[src/rtl/fetch_pkg.sv]
// Shared definitions for the instruction fetch stage: state encoding,
// word increment and the default reset/NOP values.
package fetch_pkg;

    typedef enum logic {
        IDLE = 1'b0,
        WAIT = 1'b1
    } fetch_state_t;

    localparam logic [31:0] WORD_INC             = 32'd4;
    localparam logic [31:0] DEFAULT_RESET_VECTOR = 32'h0000_0000;
    localparam logic [31:0] DEFAULT_NOP_WORD     = 32'h0000_0000;

    function automatic logic [31:0] alignWord(input logic [31:0] addr);
        return {addr[31:2], 2'b00};
    endfunction

endpackage

[src/rtl/pc_next_calc.sv]
// Combinational next-PC and link-value calculation, shared by the immediate
// (IDLE) update path and the deferred (pending) update path.
module pc_next_calc
    import fetch_pkg::*;
(
    input  logic [31:0] pc_i,
    input  logic        pcSelect_i,
    input  logic        incSelect_i,
    input  logic [31:0] branchOffset_i,
    input  logic [31:0] jumpTarget_i,
    output logic [31:0] pcNext_o,
    output logic [31:0] pcTemp_o
);

    logic [31:0] increment;
    logic [31:0] incremented;

    always_comb begin
        increment   = incSelect_i ? branchOffset_i : WORD_INC;
        incremented = pc_i + increment;
        pcNext_o    = alignWord(pcSelect_i ? jumpTarget_i : incremented);
        pcTemp_o    = alignWord(pc_i + WORD_INC);
    end

endmodule

[src/rtl/instruction_fetch_unit.sv]
// Fetch stage: owns PC, PC_Temp and IR, reads ROM1 through a ready handshake
// with a bounded number of wait states, and defers PC updates during a fetch.
module instruction_fetch_unit
    import fetch_pkg::*;
#(
    parameter logic [31:0] RESET_VECTOR = DEFAULT_RESET_VECTOR,
    parameter logic [31:0] NOP_WORD     = DEFAULT_NOP_WORD,
    parameter int unsigned TIMEOUT      = 15
)(
    input  logic        Clock,
    input  logic        Reset,
    input  logic        IR_Enable,
    input  logic        PC_Enable,
    input  logic        PC_Select,
    input  logic        INC_Select,
    input  logic [31:0] Branch_Offset,
    input  logic [31:0] Jump_Target,
    input  logic [31:0] ROM_Data,
    input  logic        ROM_Ready,
    output logic [31:0] ROM_Addr,
    output logic        ROM1_Read,
    output logic [31:0] Instruction,
    output logic [31:0] PC,
    output logic [31:0] PC_Temp,
    output logic        Fetch_Busy,
    output logic        Fetch_Done,
    output logic        Fetch_Error
);

    localparam logic [7:0] LAST_WAIT = 8'(TIMEOUT - 1);

    fetch_state_t state_q;
    logic [31:0]  pc_q, pcTemp_q, ir_q, romAddr_q;
    logic         romRead_q, busy_q, done_q, error_q;
    logic [7:0]   waitCnt_q;

    logic         pending_q, pendPcSel_q, pendIncSel_q;
    logic [31:0]  pendOffset_q, pendJump_q;

    logic         usePending;
    logic         calcPcSel, calcIncSel;
    logic [31:0]  calcOffset, calcJump;
    logic [31:0]  pcNext_d, pcTemp_d;
    logic         leaveWait, timeoutHit, applyOnLeave;

    // A PC_Enable arriving on the very edge that leaves WAIT supersedes the
    // stored entry, so the pending operands feed the adder only when idle-free.
    always_comb begin
        usePending   = (state_q == WAIT) && !PC_Enable;
        calcPcSel    = usePending ? pendPcSel_q  : PC_Select;
        calcIncSel   = usePending ? pendIncSel_q : INC_Select;
        calcOffset   = usePending ? pendOffset_q : Branch_Offset;
        calcJump     = usePending ? pendJump_q   : Jump_Target;
        timeoutHit   = !ROM_Ready && (waitCnt_q == LAST_WAIT);
        leaveWait    = (state_q == WAIT) && (ROM_Ready || timeoutHit);
        applyOnLeave = PC_Enable || pending_q;
    end

    pc_next_calc u_pcNextCalc (
        .pc_i           (pc_q),
        .pcSelect_i     (calcPcSel),
        .incSelect_i    (calcIncSel),
        .branchOffset_i (calcOffset),
        .jumpTarget_i   (calcJump),
        .pcNext_o       (pcNext_d),
        .pcTemp_o       (pcTemp_d)
    );

    always_ff @(posedge Clock) begin
        if (Reset) begin
            state_q      <= IDLE;
            pc_q         <= RESET_VECTOR;
            pcTemp_q     <= RESET_VECTOR + WORD_INC;
            ir_q         <= NOP_WORD;
            romAddr_q    <= '0;
            romRead_q    <= 1'b0;
            busy_q       <= 1'b0;
            done_q       <= 1'b0;
            error_q      <= 1'b0;
            waitCnt_q    <= '0;
            pending_q    <= 1'b0;
            pendPcSel_q  <= 1'b0;
            pendIncSel_q <= 1'b0;
            pendOffset_q <= '0;
            pendJump_q   <= '0;
        end else begin
            done_q  <= 1'b0;
            error_q <= 1'b0;
            unique case (state_q)
                IDLE: begin
                    if (IR_Enable) begin
                        romRead_q <= 1'b1;
                        romAddr_q <= alignWord(pc_q);
                        busy_q    <= 1'b1;
                        waitCnt_q <= '0;
                        state_q   <= WAIT;
                    end
                    if (PC_Enable) begin
                        pc_q     <= pcNext_d;
                        pcTemp_q <= pcTemp_d;
                    end
                end
                WAIT: begin
                    if (leaveWait) begin
                        if (ROM_Ready) begin
                            ir_q   <= ROM_Data;
                            done_q <= 1'b1;
                        end else begin
                            ir_q    <= NOP_WORD;
                            error_q <= 1'b1;
                        end
                        if (applyOnLeave) begin
                            pc_q     <= pcNext_d;
                            pcTemp_q <= pcTemp_d;
                        end
                        romRead_q <= 1'b0;
                        busy_q    <= 1'b0;
                        waitCnt_q <= '0;
                        pending_q <= 1'b0;
                        state_q   <= IDLE;
                    end else begin
                        waitCnt_q <= waitCnt_q + 8'd1;
                        if (PC_Enable) begin
                            pending_q    <= 1'b1;
                            pendPcSel_q  <= PC_Select;
                            pendIncSel_q <= INC_Select;
                            pendOffset_q <= Branch_Offset;
                            pendJump_q   <= Jump_Target;
                        end
                    end
                end
                default: state_q <= IDLE;
            endcase
        end
    end

    assign ROM_Addr    = romAddr_q;
    assign ROM1_Read   = romRead_q;
    assign Instruction = ir_q;
    assign PC          = pc_q;
    assign PC_Temp     = pcTemp_q;
    assign Fetch_Busy  = busy_q;
    assign Fetch_Done  = done_q;
    assign Fetch_Error = error_q;

endmodule

[config.mk]
export PLATFORM = ihp-sg13g2
export DESIGN_NAME = instruction_fetch_unit
export DESIGN_NICKNAME = d
export VERILOG_FILES = /design/src/rtl/fetch_pkg.sv /design/src/rtl/pc_next_calc.sv /design/src/rtl/instruction_fetch_unit.sv
export SDC_FILE = /design/constraint.sdc
export NUM_CORES = 1
export LEC_CHECK = 0
export ABC_AREA = 1
export BUFFER_PORTS_ARGS = -buffer_cell sg13g2_buf_2
export CAP_MARGIN = 20
export CORE_ASPECT_RATIO = 0.8
export CORE_MARGIN = 22
export CORE_UTILIZATION = 30
export CTS_BUF_LIST = sg13g2_buf_16
export DETAILED_ROUTE_END_ITERATION = 10
export HOLD_SLACK_MARGIN = 0.05
export PLACE_DENSITY = 0.57
export SYNTH_ARGS = -nofsm -noshare
export SYNTH_HDL_FRONTEND = slang
export SYNTH_HIERARCHICAL = 1
export SYNTH_SLANG_ARGS = --single-unit
[constraint.sdc]
create_clock -name Clock -period 3.3 [get_ports Clock]
set_clock_uncertainty 0.05 [all_clocks]
set_input_delay 0.495 -clock Clock [delete_from_list [all_inputs] [get_ports Clock]]
set_output_delay 0.495 -clock Clock [all_outputs]
set_load 0.02 [all_outputs]
* Yosys cells after proc, flatten, opt, wreduce, memory -nomap -nowiden
Index checks and enable logic that the tools add are counted.
Storage, ports and cells: register bits 205, input bits 103, output and inout port bits 132, logic and storage cells 67
Cells by class: add/sub/neg operators 3, equal/unequal tests 5, mux-type cells 28, bitwise operators 2, reduce and logical (&&, ||, !) cells 15
Operators with widths (number):
- 2-to-1 mux 32 bit | 11
- case mux 32 bit (2 select lines) | 2
- adder 32 x 3 -> 32 bit (second input constant) | 1
- adder 32 bit | 1
- 2-to-1 mux 8 bit | 2
- case mux 8 bit (2 select lines) | 1
- 2-to-1 mux 1 bit | 10
- adder 8 x 1 -> 8 bit (second input constant) | 1
- == test 8 x 4 -> 1 bit (second input constant) | 1
- AND reduction 2 bit | 4
- AND reduction 3 bit | 2
- inequality test 2 x 1 -> 1 bit (second input constant) | 2
- inequality test 2 bit (second input constant) | 2
- case mux 1 bit (2 select lines) | 2
- logical AND 1 bit | 3
- OR reduction 3 bit | 1
- zero test 1 bit | 2
- logical OR 1 bit | 2
- NOT 1 bit | 2
- nonzero test 2 bit | 1

* Longest topological paths before layout
Gate-level depths: netlist of the first run.
depth in word-level cells 9, depth in mapped cells 42, mapped depth without buffers 40

* Hierarchy
The synthesis of the first run kept the hierarchy.
By module, submodules not included:
- instruction_fetch_unit | times used 1, cells each 1130, area an instance 19024.0 um^2, seq. area each 10042.7 um^2
- pc_next_calc | times used 1, cells each 462, area an instance 4089.7 um^2, seq. area each 0.0 um^2

* Worst setup path before layout of the first run
OpenSTA, ideal clock, no wires.
path type input-to-reg, from in PC_Enable, to reg pc_q[31], in the netlist PC[31], library setup time 0.118 ns, arrival time 3.241 ns, required time 3.132 ns, setup slack -0.109 ns, stages on the path 41, buffers on the path 2, cells stage by stage inv_1 > nand2_1 > buf_2 > mux2_1 > inv_4 > buf_16 > o21ai_1 > nor2b_2 > nand2_2 > nand2_2 > nand3_1 > nand2_2 > nand3_1 > nand2_2 > nand3_1 > nand2_2 > nand2_2 > nand2_2 > (+5 left out) > nand2_2 > nand3_1 > nand2_2 > nand3_1 > nand2_2 > nand3_1 > nand2_2 > nand2_2 > nand2_2 > nand2_2 > nand2_1 > nand2_1 > nand3_1 > nand2_1 > inv_1 > nand3_1 > nand2_1 > nor2b_2
Between the ends: cells in the longest elaborated chain, start to end 9, elaborated cells between the ends (all ways) 17, classes of those cells add/sub (1); eq/ne (2); mux (10); reduce/logical (4)
Ends and longest elaborated chain:
- start: declaration | line instruction_fetch_unit.sv:13 | input logic PC_Enable,
- zero test 1 bit (*) | line instruction_fetch_unit.sv:49 | usePending = (state_q == WAIT) && !PC_Enable;
- logical AND 1 bit (*) | line instruction_fetch_unit.sv:49
- 2-to-1 mux 1 bit (*) | line instruction_fetch_unit.sv:51 | calcIncSel = usePending ? pendIncSel_q : INC_Select;
- net calcIncSel | line instruction_fetch_unit.sv:41 | logic calcPcSel, calcIncSel;
- 2-to-1 mux 32 bit (*) | line pc_next_calc.sv:19 | increment = incSelect_i ? branchOffset_i : WORD_INC;
- adder 32 bit (*) | line pc_next_calc.sv:20 | incremented = pc_i + increment;
- 2-to-1 mux 32 bit (*) | line pc_next_calc.sv:21 | pcNext_o = alignWord(pcSelect_i ? jumpTarget_i : incremented);
- net pcNext_d[31] | line instruction_fetch_unit.sv:43 | logic [31:0] pcNext_d, pcTemp_d;
- 2-to-1 mux 32 bit | line instruction_fetch_unit.sv:112 | if (applyOnLeave) begin
- 2-to-1 mux 32 bit | line instruction_fetch_unit.sv:104 | if (leaveWait) begin
- case mux 32 bit (2 select lines) (*) | line instruction_fetch_unit.sv:89 | unique case (state_q)
- end signal: assignment | line instruction_fetch_unit.sv:99 | pc_q <= pcNext_d;
- end signal: assignment | line instruction_fetch_unit.sv:113 | pc_q <= pcNext_d;
- end: declaration | line instruction_fetch_unit.sv:33 | logic [31:0] pc_q, pcTemp_q, ir_q, romAddr_q;
Mark *: on every way through the listed nets, which the timed path passes. The rest lies on a longest branch. The select of a mux whose other input is x is not followed. A chain may end at the register's enable or synchronous reset.

* Final worst setup path of the first run
from in PC_Enable, to reg pc_q[15], in the netlist PC[15]
Between the ends: cells in the longest elaborated chain, start to end 9, elaborated cells between the ends (all ways) 17, classes of those cells add/sub (1); eq/ne (2); mux (10); reduce/logical (4)
Ends and longest elaborated chain:
- zero test 1 bit (*) | line instruction_fetch_unit.sv:49
- logical AND 1 bit (*) | line instruction_fetch_unit.sv:49
- 2-to-1 mux 32 bit (*) | line instruction_fetch_unit.sv:52 | calcOffset = usePending ? pendOffset_q : Branch_Offset;
- net calcOffset[1] | line instruction_fetch_unit.sv:42 | logic [31:0] calcOffset, calcJump;
- 2-to-1 mux 32 bit (*) | line pc_next_calc.sv:19
- adder 32 bit (*) | line pc_next_calc.sv:20
- 2-to-1 mux 32 bit (*) | line pc_next_calc.sv:21
- net pcNext_d[15] | line instruction_fetch_unit.sv:43
- 2-to-1 mux 32 bit | line instruction_fetch_unit.sv:112
- 2-to-1 mux 32 bit | line instruction_fetch_unit.sv:104
- case mux 32 bit (2 select lines) (*) | line instruction_fetch_unit.sv:89
Marks and branches as above.

==> results.json, run 1 <==
{
  "max_freq_mhz": 293,
  "ir_worst_vdd_v": 0.0218,
  "cts_tree": "built",
  "end_kind": "flip-flop",
  "syn2layout_area_growth_pct": 25.1,
  "diodes": 0,
  "p_per_area_nw_per_um2": 238,
  "final_nets": 2311,
  "slowest_stage": "mux2_1",
  "final_area_sq_um": 28700,
  "die_w_microns": 353,
  "ff2ff_path_depth": 40,
  "internal_power_uw": 5410,
  "use_metal2_pct": 14.4,
  "antenna_found_initial": 0,
  "cts_made_buffers": 31,
  "start_util_pct": 30.2,
  "num_rows": 65,
  "rsz0062_at_grt": "true",
  "finalNonFillerCells": 2210,
  "crit_type": "input pin to flip-flop",
  "cp_common_cell": "buf_1",
  "h-tree-depth": 2,
  "vias": 11300,
  "die_h_microns": 291,
  "via_per_inst": 5.10,
  "clock-sinks": 203,
  "ant_nets": 0,
  "worst_ep_arrival_time_ps": 3510,
  "grt_busiest_layer": "Metal2",
  "finalCriticalPeriod_ps": 3420,
  "avgSynthCellArea_sq_um": 14.5,
  "clk_latency_ps": 260,
  "drt_pre_antenna_iters": 4,
  "critPathRequiredTime_ps": 3390,
  "p_comb_share_pct": 14.7,
  "routed_wl_microns": 55200,
  "cts-root-buf": "buf_16",
  "status": "finished, violations left",
  "crit_fanout": 7,
  "grt.overflow.total": 0,
  "swShare_pct": 20.9,
  "post-route-period-util_pct": 104,
  "drc": 0,
  "slowest_delay_ps": 160,
  "detail_route.wl_per_cell_microns": 25.0,
  "dieArea_sq_um": 103000,
  "grt_pass1_vias": 12100,
  "gp_congestion": 0.588,
  "drv_fanout": 0,
  "synth_cells": 1582,
  "drive_gt1_share_pct": 21.6,
  "worst_pin_slew_ps": 584,
  "grt_usage_pct": 6.88,
  "violations": "negative setup slack",
  "fp.coreArea_sq_um": 75800,
  "cp-start-kind": "input pin",
  "grt_max_degree": 9,
  "dp_hpwl_microns": 45500,
  "cts_hold_repair.buffers": 0,
  "clkTransAtPathRegs_ps": 30,
  "finalHoldViolCount": 0,
  "holdWs_ps": 242,
  "rrSetupSlack_ps": 0,
  "setup_viol": 7,
  "leakagePower_uw": 3.08,
  "hp-class": "flip-flop to flip-flop",
  "grt_pass1_wl_microns": 82600,
  "use_metal3_pct": 13.2,
  "nWellTaps": 0,
  "final.setup.worst_slack_ps": -119,
  "fin_util_pct": 37.8,
  "power_frac_clock_pct": 32.9,
  "whs_path_depth": 2,
  "syn-cell-area_sq_um": 22900,
  "first_iter_violations": 397,
  "maxCapViolations": 0,
  "port_buffers": 230,
  "num_io_pins": 235,
  "post_dp_cell_area_sq_um": 26700,
  "report.power.total_uw": 6840,
  "synth-warning-count": 4,
  "maxSlewHeadroom_pct": 76.7,
  "place_inst": 2134,
  "gr-usage-metal4_pct": 0.0165,
  "final-max-slew-violation-count": 0,
  "seq_power_share_pct": 52.4,
  "cts_buffer_depth": 3,
  "netSwitchingPower_uw": 1430
}
[flip-flops by register name (all words and copies together) (netlist names)]
register	flops
pendIncSel_q	1
state_q	1
PC	32
Instruction	32
Fetch_Error	1
pendOffset_q	32
waitCnt_q	8
pendJump_q	30
Fetch_Done	1
pendPcSel_q	1
ROM_Addr	30
pending_q	1
PC_Temp	32
Fetch_Busy	1
[per-stage QoR]
| step | setup slack, ps | TNS (ps) |
|---|---|---|
| after CTS | -11.1 | -11.1 |
| after floorplan | 8.20 | 0 |
| after global placement | -252 | -1380 |
| after global routing | -410 | -2890 |
| after detailed placement | -349 | -2170 |
| final | -119 | -430 |
[power by group through the flow]
stage,clock network (uW),logic (uW),registers (uW)
6_report,2250,1010,3580
2_1_floorplan,0,628,3660
4_1_cts,2290,1000,3580
3_5_place_dp,0,996,3610
5_1_grt,2380,1120,3590
3_3_place_gp,0,985,3610
[layout make-up]
cell class,instances,area (sq um)
timing repair buffer,484,4010
multi-input combinational,1055,10400
fill,4952,47200
clock buffer,33,1500
inverter,224,1290
tie,209,1520
sequential,203,9940
clock inverter,2,16.3
[cells in the final DEF (no fill, tap or decap), drive strengths merged, types with 2 or more instances in the layout]
| cell | instances |
|---|---|
| xnor2 | 38 |
| and2 | 2 |
| buf | 517 |
| dfrbpq | 203 |
| nor2b | 74 |
| tielo | 6 |
| mux2 | 64 |
| inv | 226 |
| o21ai | 105 |
| nand2 | 240 |
| a21oi | 84 |
| and3 | 3 |
| nor3 | 97 |
| nand2b | 48 |
| xor2 | 7 |
| nor2 | 197 |
| nand3 | 95 |
| tiehi | 203 |
[final timing paths]
path | start | endpoint
max | PC_Enable | PC[15]$_SDFFE_PP0P_
max reg2reg | state_q$_SDFF_PP0_ | PC[15]$_SDFFE_PP0P_
min | Instruction[25]$_SDFFE_PP0P_ | Instruction[25]$_SDFFE_PP0P_
min reg2reg | Instruction[25]$_SDFFE_PP0P_ | Instruction[25]$_SDFFE_PP0P_
[worst max-delay path: cells and delay by family]
family                 cells  cell delay, ps
AO/OA/AOI/OAI              1              70
AND/OR/NAND/NOR           22            1580
multiplexers               1             160
buffers and inverters     18            1150
[layer usage]
| metal | wire, microns | part of all wire (%) | vias up |
|---|---|---|---|
| Metal2 | 25800 | 47 | 4981 |
| Metal4 | 486 | 0.88 | 0 |
| Metal3 | 29000 | 52 | 115 |
| Metal5 | 0 | 0 | - |
| Metal1 | - | - | 6172 |
[what timing repair did]
item,4_1_cts,5_1_grt
pin swaps,2,8
hold endpoints to repair,0,0
endpoints found under the setup margin,2,14
resized for setup,1,23
setup buffers,31,20
(Power assumes the default switching activity.)
==> run 2: changes to the inputs <==
--- a/config.mk
+++ b/config.mk
@@ -9,7 +9,6 @@
 export BUFFER_PORTS_ARGS = -buffer_cell sg13g2_buf_2
 export CAP_MARGIN = 20
 export CORE_ASPECT_RATIO = 0.8
-export CORE_MARGIN = 22
 export CORE_UTILIZATION = 30
 export CTS_BUF_LIST = sg13g2_buf_16
 export DETAILED_ROUTE_END_ITERATION = 10
==> constraint.sdc (replaced) <==
create_clock -name Clock -period 2.8 [get_ports Clock]
set_clock_uncertainty 0.05 [all_clocks]
set_input_delay 0.56 -clock Clock [delete_from_list [all_inputs] [get_ports Clock]]
set_output_delay 0.56 -clock Clock [all_outputs]
set_load 0.02 [all_outputs]
==> run 2 against run 1 <==
Effect of this change:
- the flow still finishes with violations (negative setup slack)
- final area grew 3.2%
- critical path depth unchanged
- flip-flop and latch count stayed put
- cell count increased by 4.7%
- via count increased by 3.9%
- non-clock buffer count up 104
- largest power group unchanged
- sequential share of layout area fell by 1.1 points
- setup slack worse by 650 ps
==> results.json, run 2 (synthesis results as in run 1) <==
{
  "status": "finished, violations left",
  "violations": "negative setup slack",
  "start_util_pct": 30.2,
  "port_buffers": 230,
  "maxSlewHeadroom_pct": 74.1,
  "grt_pass1_vias": 12400,
  "fin_util_pct": 39.0,
  "leakagePower_uw": 3.03,
  "grt_usage_pct": 7.41,
  "final.setup.worst_slack_ps": -768,
  "finalHoldViolCount": 0,
  "holdWs_ps": 243,
  "first_iter_violations": 521,
  "grt_pass1_wl_microns": 84400,
  "cts_tree": "built",
  "gp_congestion": 0.596,
  "rsz0062_at_grt": "true",
  "slowest_stage": "mux2_2",
  "fp.coreArea_sq_um": 75800,
  "drive_gt1_share_pct": 22.3,
  "detail_route.wl_per_cell_microns": 24.2,
  "num_io_pins": 235,
  "syn2layout_area_growth_pct": 29.1,
  "clock-sinks": 203,
  "worst_pin_slew_ps": 649,
  "cp_common_cell": "nand2_2",
  "antenna_found_initial": 0,
  "cts_made_buffers": 31,
  "dieArea_sq_um": 97100,
  "crit_type": "input pin to flip-flop",
  "vias": 11700,
  "worst_ep_arrival_time_ps": 3650,
  "drt_pre_antenna_iters": 4,
  "ir_worst_vdd_v": 0.00454,
  "post-route-period-util_pct": 127,
  "via_per_inst": 5.06,
  "dp_hpwl_microns": 45000,
  "grt.overflow.total": 0,
  "clkTransAtPathRegs_ps": 20,
  "p_per_area_nw_per_um2": 274,
  "final_common_cell": "buf_1",
  "end_kind": "flip-flop",
  "maxCapViolations": 0,
  "cts_buffer_depth": 3,
  "cp-start-kind": "input pin",
  "critPathRequiredTime_ps": 2890,
  "routed_wl_microns": 56000,
  "grt_max_degree": 9,
  "finalCriticalPeriod_ps": 3570,
  "num_rows": 65,
  "die_w_microns": 344,
  "setup_viol": 18,
  "drc": 0,
  "die_h_microns": 282,
  "nWellTaps": 0,
  "clk_latency_ps": 250,
  "h-tree-depth": 2,
  "max_freq_mhz": 280,
  "diodes": 0,
  "final_nets": 2415,
  "final-max-slew-violation-count": 0,
  "slowest_delay_ps": 190,
  "cts-root-buf": "buf_16",
  "hp-class": "flip-flop to flip-flop",
  "ant_nets": 0,
  "layout_common_cells": "buf_1, buf_2, inv_1, tiehi, dfrbpq_1",
  "crit_fanout": 6,
  "drv_fanout": 0
}
run 2: changes by cell type in the layout (fill, tap and decap cells not counted), sizes merged:
cell | previous run | this run
buf | 517 | 621
run 2: where the power goes:
group | internal, uW | switching [uW] | total (uW)
Clock | 1720 | 920 | 2640
Combinational | 548 | 705 | 1250
Sequential | 4150 | 76.0 | 4230
Total | 6420 | 1700 | 8120
run 2: worst max-delay path, delay by kind of cell:
| family | cells | cell delay (ps) |
|---|---|---|
| AO/OA/AOI/OAI | 1 | 110 |
| AND/OR/NAND/NOR | 32 | 2240 |
| XOR/XNOR | 1 | 110 |
| buffers and inverters | 7 | 470 |
| multiplexers | 1 | 190 |
run 2: path summary, 6_finish.rpt:
path | to | slack (ps) | cells after the start | start
worst max-delay path | PC[28]$_SDFFE_PP0P_ | -770 | 42 | PC_Enable
worst min-delay path | Instruction[15]$_SDFFE_PP0P_ | 240 | 2 | Instruction[15]$_SDFFE_PP0P_
worst max register to register | PC[28]$_SDFFE_PP0P_ | -580 | 40 | state_q$_SDFF_PP0_
worst min register to register | Instruction[15]$_SDFFE_PP0P_ | 240 | 2 | Instruction[15]$_SDFFE_PP0P_
run 2: cell type report:
cell class	instances	area, sq um
clock buffer	33	1500
clock inverter	2	16.3
fill	4918	46200
inverter	224	1300
multi-input combinational	1055	10500
sequential	203	9950
tie	209	1520
timing repair buffer	588	4860
run 2: stage by stage:
| step | cell area, sq um | setup slack, ps | power [uW] | cells | TNS (ps) |
|---|---|---|---|---|---|
| 2_1_floorplan | 24500 | -543 | 5060 | 1788 | -4040 |
| 3_3_place_gp | 27300 | -814 | 5440 | 2201 | -7860 |
| 3_5_place_dp | 27300 | -844 | 5460 | 2201 | -9110 |
| 4_1_cts | 29500 | -496 | 8140 | 2319 | -5290 |
| 5_1_grt | 29600 | -1020 | 8430 | 2314 | -12560 |
| 6_report | 29600 | -768 | 8120 | 2314 | -8120 |
run 2: routing by layer:
layer / routed length [microns] / track usage (%) / part of all wire [%] / vias to the layer above
Metal5: 0 / 0 / 0 / -
Metal1: - / - / - / 6382
Metal3: 28300 / 13.7 / 50 / 204
Metal4: 1400 / 0.164 / 2.5 / 0
Metal2: 26400 / 15.8 / 47 / 5120
run 2: what timing repair did:
item | CTS | global route
setup endpoints to repair | 15 | 25
pin swaps | 7 | 15
setup buffers | 86 | 35
hold buffers | 0 | 0
resized for setup | 12 | 35
==> run 3: changes to the inputs <==
--- a/config.mk
+++ b/config.mk
@@ -9,11 +9,11 @@
 export BUFFER_PORTS_ARGS = -buffer_cell sg13g2_buf_2
 export CAP_MARGIN = 20
 export CORE_ASPECT_RATIO = 0.8
-export CORE_UTILIZATION = 30
+export CORE_UTILIZATION = 52
 export CTS_BUF_LIST = sg13g2_buf_16
 export DETAILED_ROUTE_END_ITERATION = 10
 export HOLD_SLACK_MARGIN = 0.05
-export PLACE_DENSITY = 0.57
+export PLACE_DENSITY = 0.86
 export SYNTH_ARGS = -nofsm -noshare
 export SYNTH_HDL_FRONTEND = slang
 export SYNTH_HIERARCHICAL = 1
==> run 3 against run 2 <==
Effect of this change:
- the run still ends with negative setup slack unresolved
- non-clock buffer count rose by 70
- clock power barely moved
- fmax fell by 11%
- sequential power barely moved
- largest cell class unchanged
- power rose by 2.3%
- cell count rose by 3.0%
- sequential share of layout area fell by 0.82 points
- count of clock-buffer cells in the layout rose by 1
- register-to-register slack got worse by 460 ps
- combinational power rose by 12%
- first-iteration DRC count rose by 110%
==> results.json, run 3 (synthesis results as in run 1) <==
{
  "status": "finished, violations left",
  "violations": "negative setup slack",
  "cts_buffer_depth": 3,
  "maxCapViolations": 0,
  "power_frac_clock_pct": 32.2,
  "first_iter_violations": 1089,
  "detail_route.wl_per_cell_microns": 27.6,
  "drt_pre_antenna_iters": 5,
  "cts_tree": "built",
  "cp_common_cell": "nand2_2",
  "dieArea_sq_um": 60100,
  "crit_type": "input pin to flip-flop",
  "cts-root-buf": "buf_16",
  "finalHoldViolCount": 0,
  "worst_ep_arrival_time_ps": 4090,
  "drc": 0,
  "rsz0062_at_grt": "true",
  "worstSetupStartpoint": "PC_Enable",
  "gp_congestion": 0.601,
  "final_nets": 2485,
  "finalCriticalPeriod_ps": 4000,
  "worst_pin_slew_ps": 554,
  "p_comb_share_pct": 16.8,
  "nWellTaps": 0,
  "crit_path_end": "PC[30]$_SDFFE_PP0P_",
  "internal_power_uw": 6500,
  "ir_worst_vdd_v": 0.0105,
  "antenna_found_initial": 0,
  "port_buffers": 230,
  "dp_hpwl_microns": 43100,
  "seq_power_share_pct": 51.0,
  "ff2ff_path_depth": 42,
  "grt_busiest_layer": "Metal2",
  "gr-usage-metal4_pct": 4.43,
  "report.power.total_uw": 8310,
  "clock-sinks": 203,
  "final.setup.worst_slack_ps": -1200,
  "vias": 13600,
  "post-route-period-util_pct": 143,
  "cts_hold_repair.buffers": 0,
  "setup_viol": 21,
  "maxSlewHeadroom_pct": 77.9,
  "grt_usage_pct": 14.6,
  "layout_common_cells": "buf_1, buf_2, tiehi, inv_1, dfrbpq_1",
  "ant_nets": 0,
  "end_kind": "flip-flop",
  "leakagePower_uw": 1.04,
  "nFillCells": 1993,
  "grt_pass1_wl_microns": 101000,
  "use_metal2_pct": 34.3,
  "slowest_stage": "nand3_1",
  "use_metal3_pct": 21.5,
  "drive_gt1_share_pct": 23.1,
  "r2r-end": "PC[30]$_SDFFE_PP0P_",
  "grt.overflow.total": 0,
  "die_h_microns": 223,
  "rr_startpoint": "state_q$_SDFF_PP0_",
  "crit_fanout": 8,
  "hp-class": "flip-flop to flip-flop",
  "diodes": 0,
  "final-max-slew-violation-count": 0,
  "rrSetupSlack_ps": -1040,
  "slowest_delay_ps": 190,
  "p_per_area_nw_per_um2": 274,
  "swShare_pct": 21.8,
  "syn2layout_area_growth_pct": 32.3,
  "critPathRequiredTime_ps": 2890,
  "clkTransAtPathRegs_ps": 30,
  "max_freq_mhz": 250,
  "cp-start-kind": "input pin",
  "num_rows": 49,
  "routed_wl_microns": 65800,
  "via_per_inst": 5.72,
  "num_io_pins": 235,
  "die_w_microns": 270,
  "fp.coreArea_sq_um": 43400,
  "drv_fanout": 0,
  "fin_util_pct": 69.9,
  "grt_max_degree": 9,
  "cts_made_buffers": 31,
  "start_util_pct": 52.9,
  "netSwitchingPower_uw": 1810,
  "clk_latency_ps": 250,
  "final_common_cell": "buf_1",
  "h-tree-depth": 2,
  "grt_pass1_vias": 14200
}
## run 3: cell count changes in the layout (fill, tap and decap cells not counted), moves of 2 or more
cell | previous run | this run
a21oi_1 | 75 | 67
a21oi_2 | 9 | 17
buf_1 | 333 | 397
buf_2 | 247 | 245
buf_4 | 1 | 5
buf_8 | 6 | 10
inv_1 | 207 | 203
inv_2 | 11 | 14
nand2_1 | 155 | 137
nand2_2 | 85 | 103
## run 3: cell type report
class	count	area, sq um	area share (%)
clock buffers	34	1540	5.08
inverters	224	1300	4.30
multi-input cells	1055	10600	34.9
flip-flops and latches	203	9950	32.8
repair buffers	658	5460	18.0
tie cells	209	1520	5.00
## run 3: metrics by stage
stage | hold slack [ps] | instances | worst slack [ps] | area (sq um) | setup TNS [ps]
floorplan | 221 | 1788 | -543 | 24500 | -4040
global placement | 236 | 2199 | -724 | 27300 | -6890
detailed placement | 240 | 2199 | -911 | 27300 | -9490
CTS | 247 | 2520 | -542 | 31100 | -9400
global route | 263 | 2383 | -1340 | 30300 | -18430
finish | 246 | 2383 | -1200 | 30300 | -15980
## run 3: worst min-delay path by stage
stage | from | end | slack [ps] | cells after the start
6_report | Instruction[13]$_SDFFE_PP0P_ | Instruction[13]$_SDFFE_PP0P_ | 250 | 2
3_5_place_dp | Instruction[15]$_SDFFE_PP0P_ | Instruction[15]$_SDFFE_PP0P_ | 240 | 2
2_1_floorplan | pending_q$_SDFFE_PP0P_ | pending_q$_SDFFE_PP0P_ | 220 | 2
5_1_grt | Instruction[26]$_SDFFE_PP0P_ | Instruction[26]$_SDFFE_PP0P_ | 260 | 2
3_3_place_gp | Instruction[0]$_SDFFE_PP0P_ | Instruction[0]$_SDFFE_PP0P_ | 240 | 2
4_1_cts | Instruction[15]$_SDFFE_PP0P_ | Instruction[15]$_SDFFE_PP0P_ | 250 | 2
## run 3: power by group through the flow
stage | Clock, uW | Sequential, uW | Combinational (uW)
final | 2670 | 4240 | 1400
after global placement | 0 | 4250 | 1140
after detailed placement | 0 | 4260 | 1180
after CTS | 2660 | 4230 | 1320
after floorplan | 0 | 4310 | 741
after global routing | 2790 | 4250 | 1510
## run 3: metal layers
layer / part of all wire (%) / vias up / routed length [microns]
Metal5: 0.28 / - / 183
Metal4: 13 / 24 / 8230
Metal3: 42 / 922 / 27800
Metal2: 45 / 6161 / 29600
Metal1: - / 6517 / -
## run 3: what timing repair did
item	CTS	global route
resized for setup	25	66
cloned	0	0
setup endpoints to repair	16	30
setup buffers	295	108
pin swaps	13	22
## run 3: critical path, delay by kind of cell
family / cells / cell delay [ps]
AND/OR/NAND/NOR: 36 / 2910
multiplexers: 1 / 140
buffers and inverters: 7 / 470
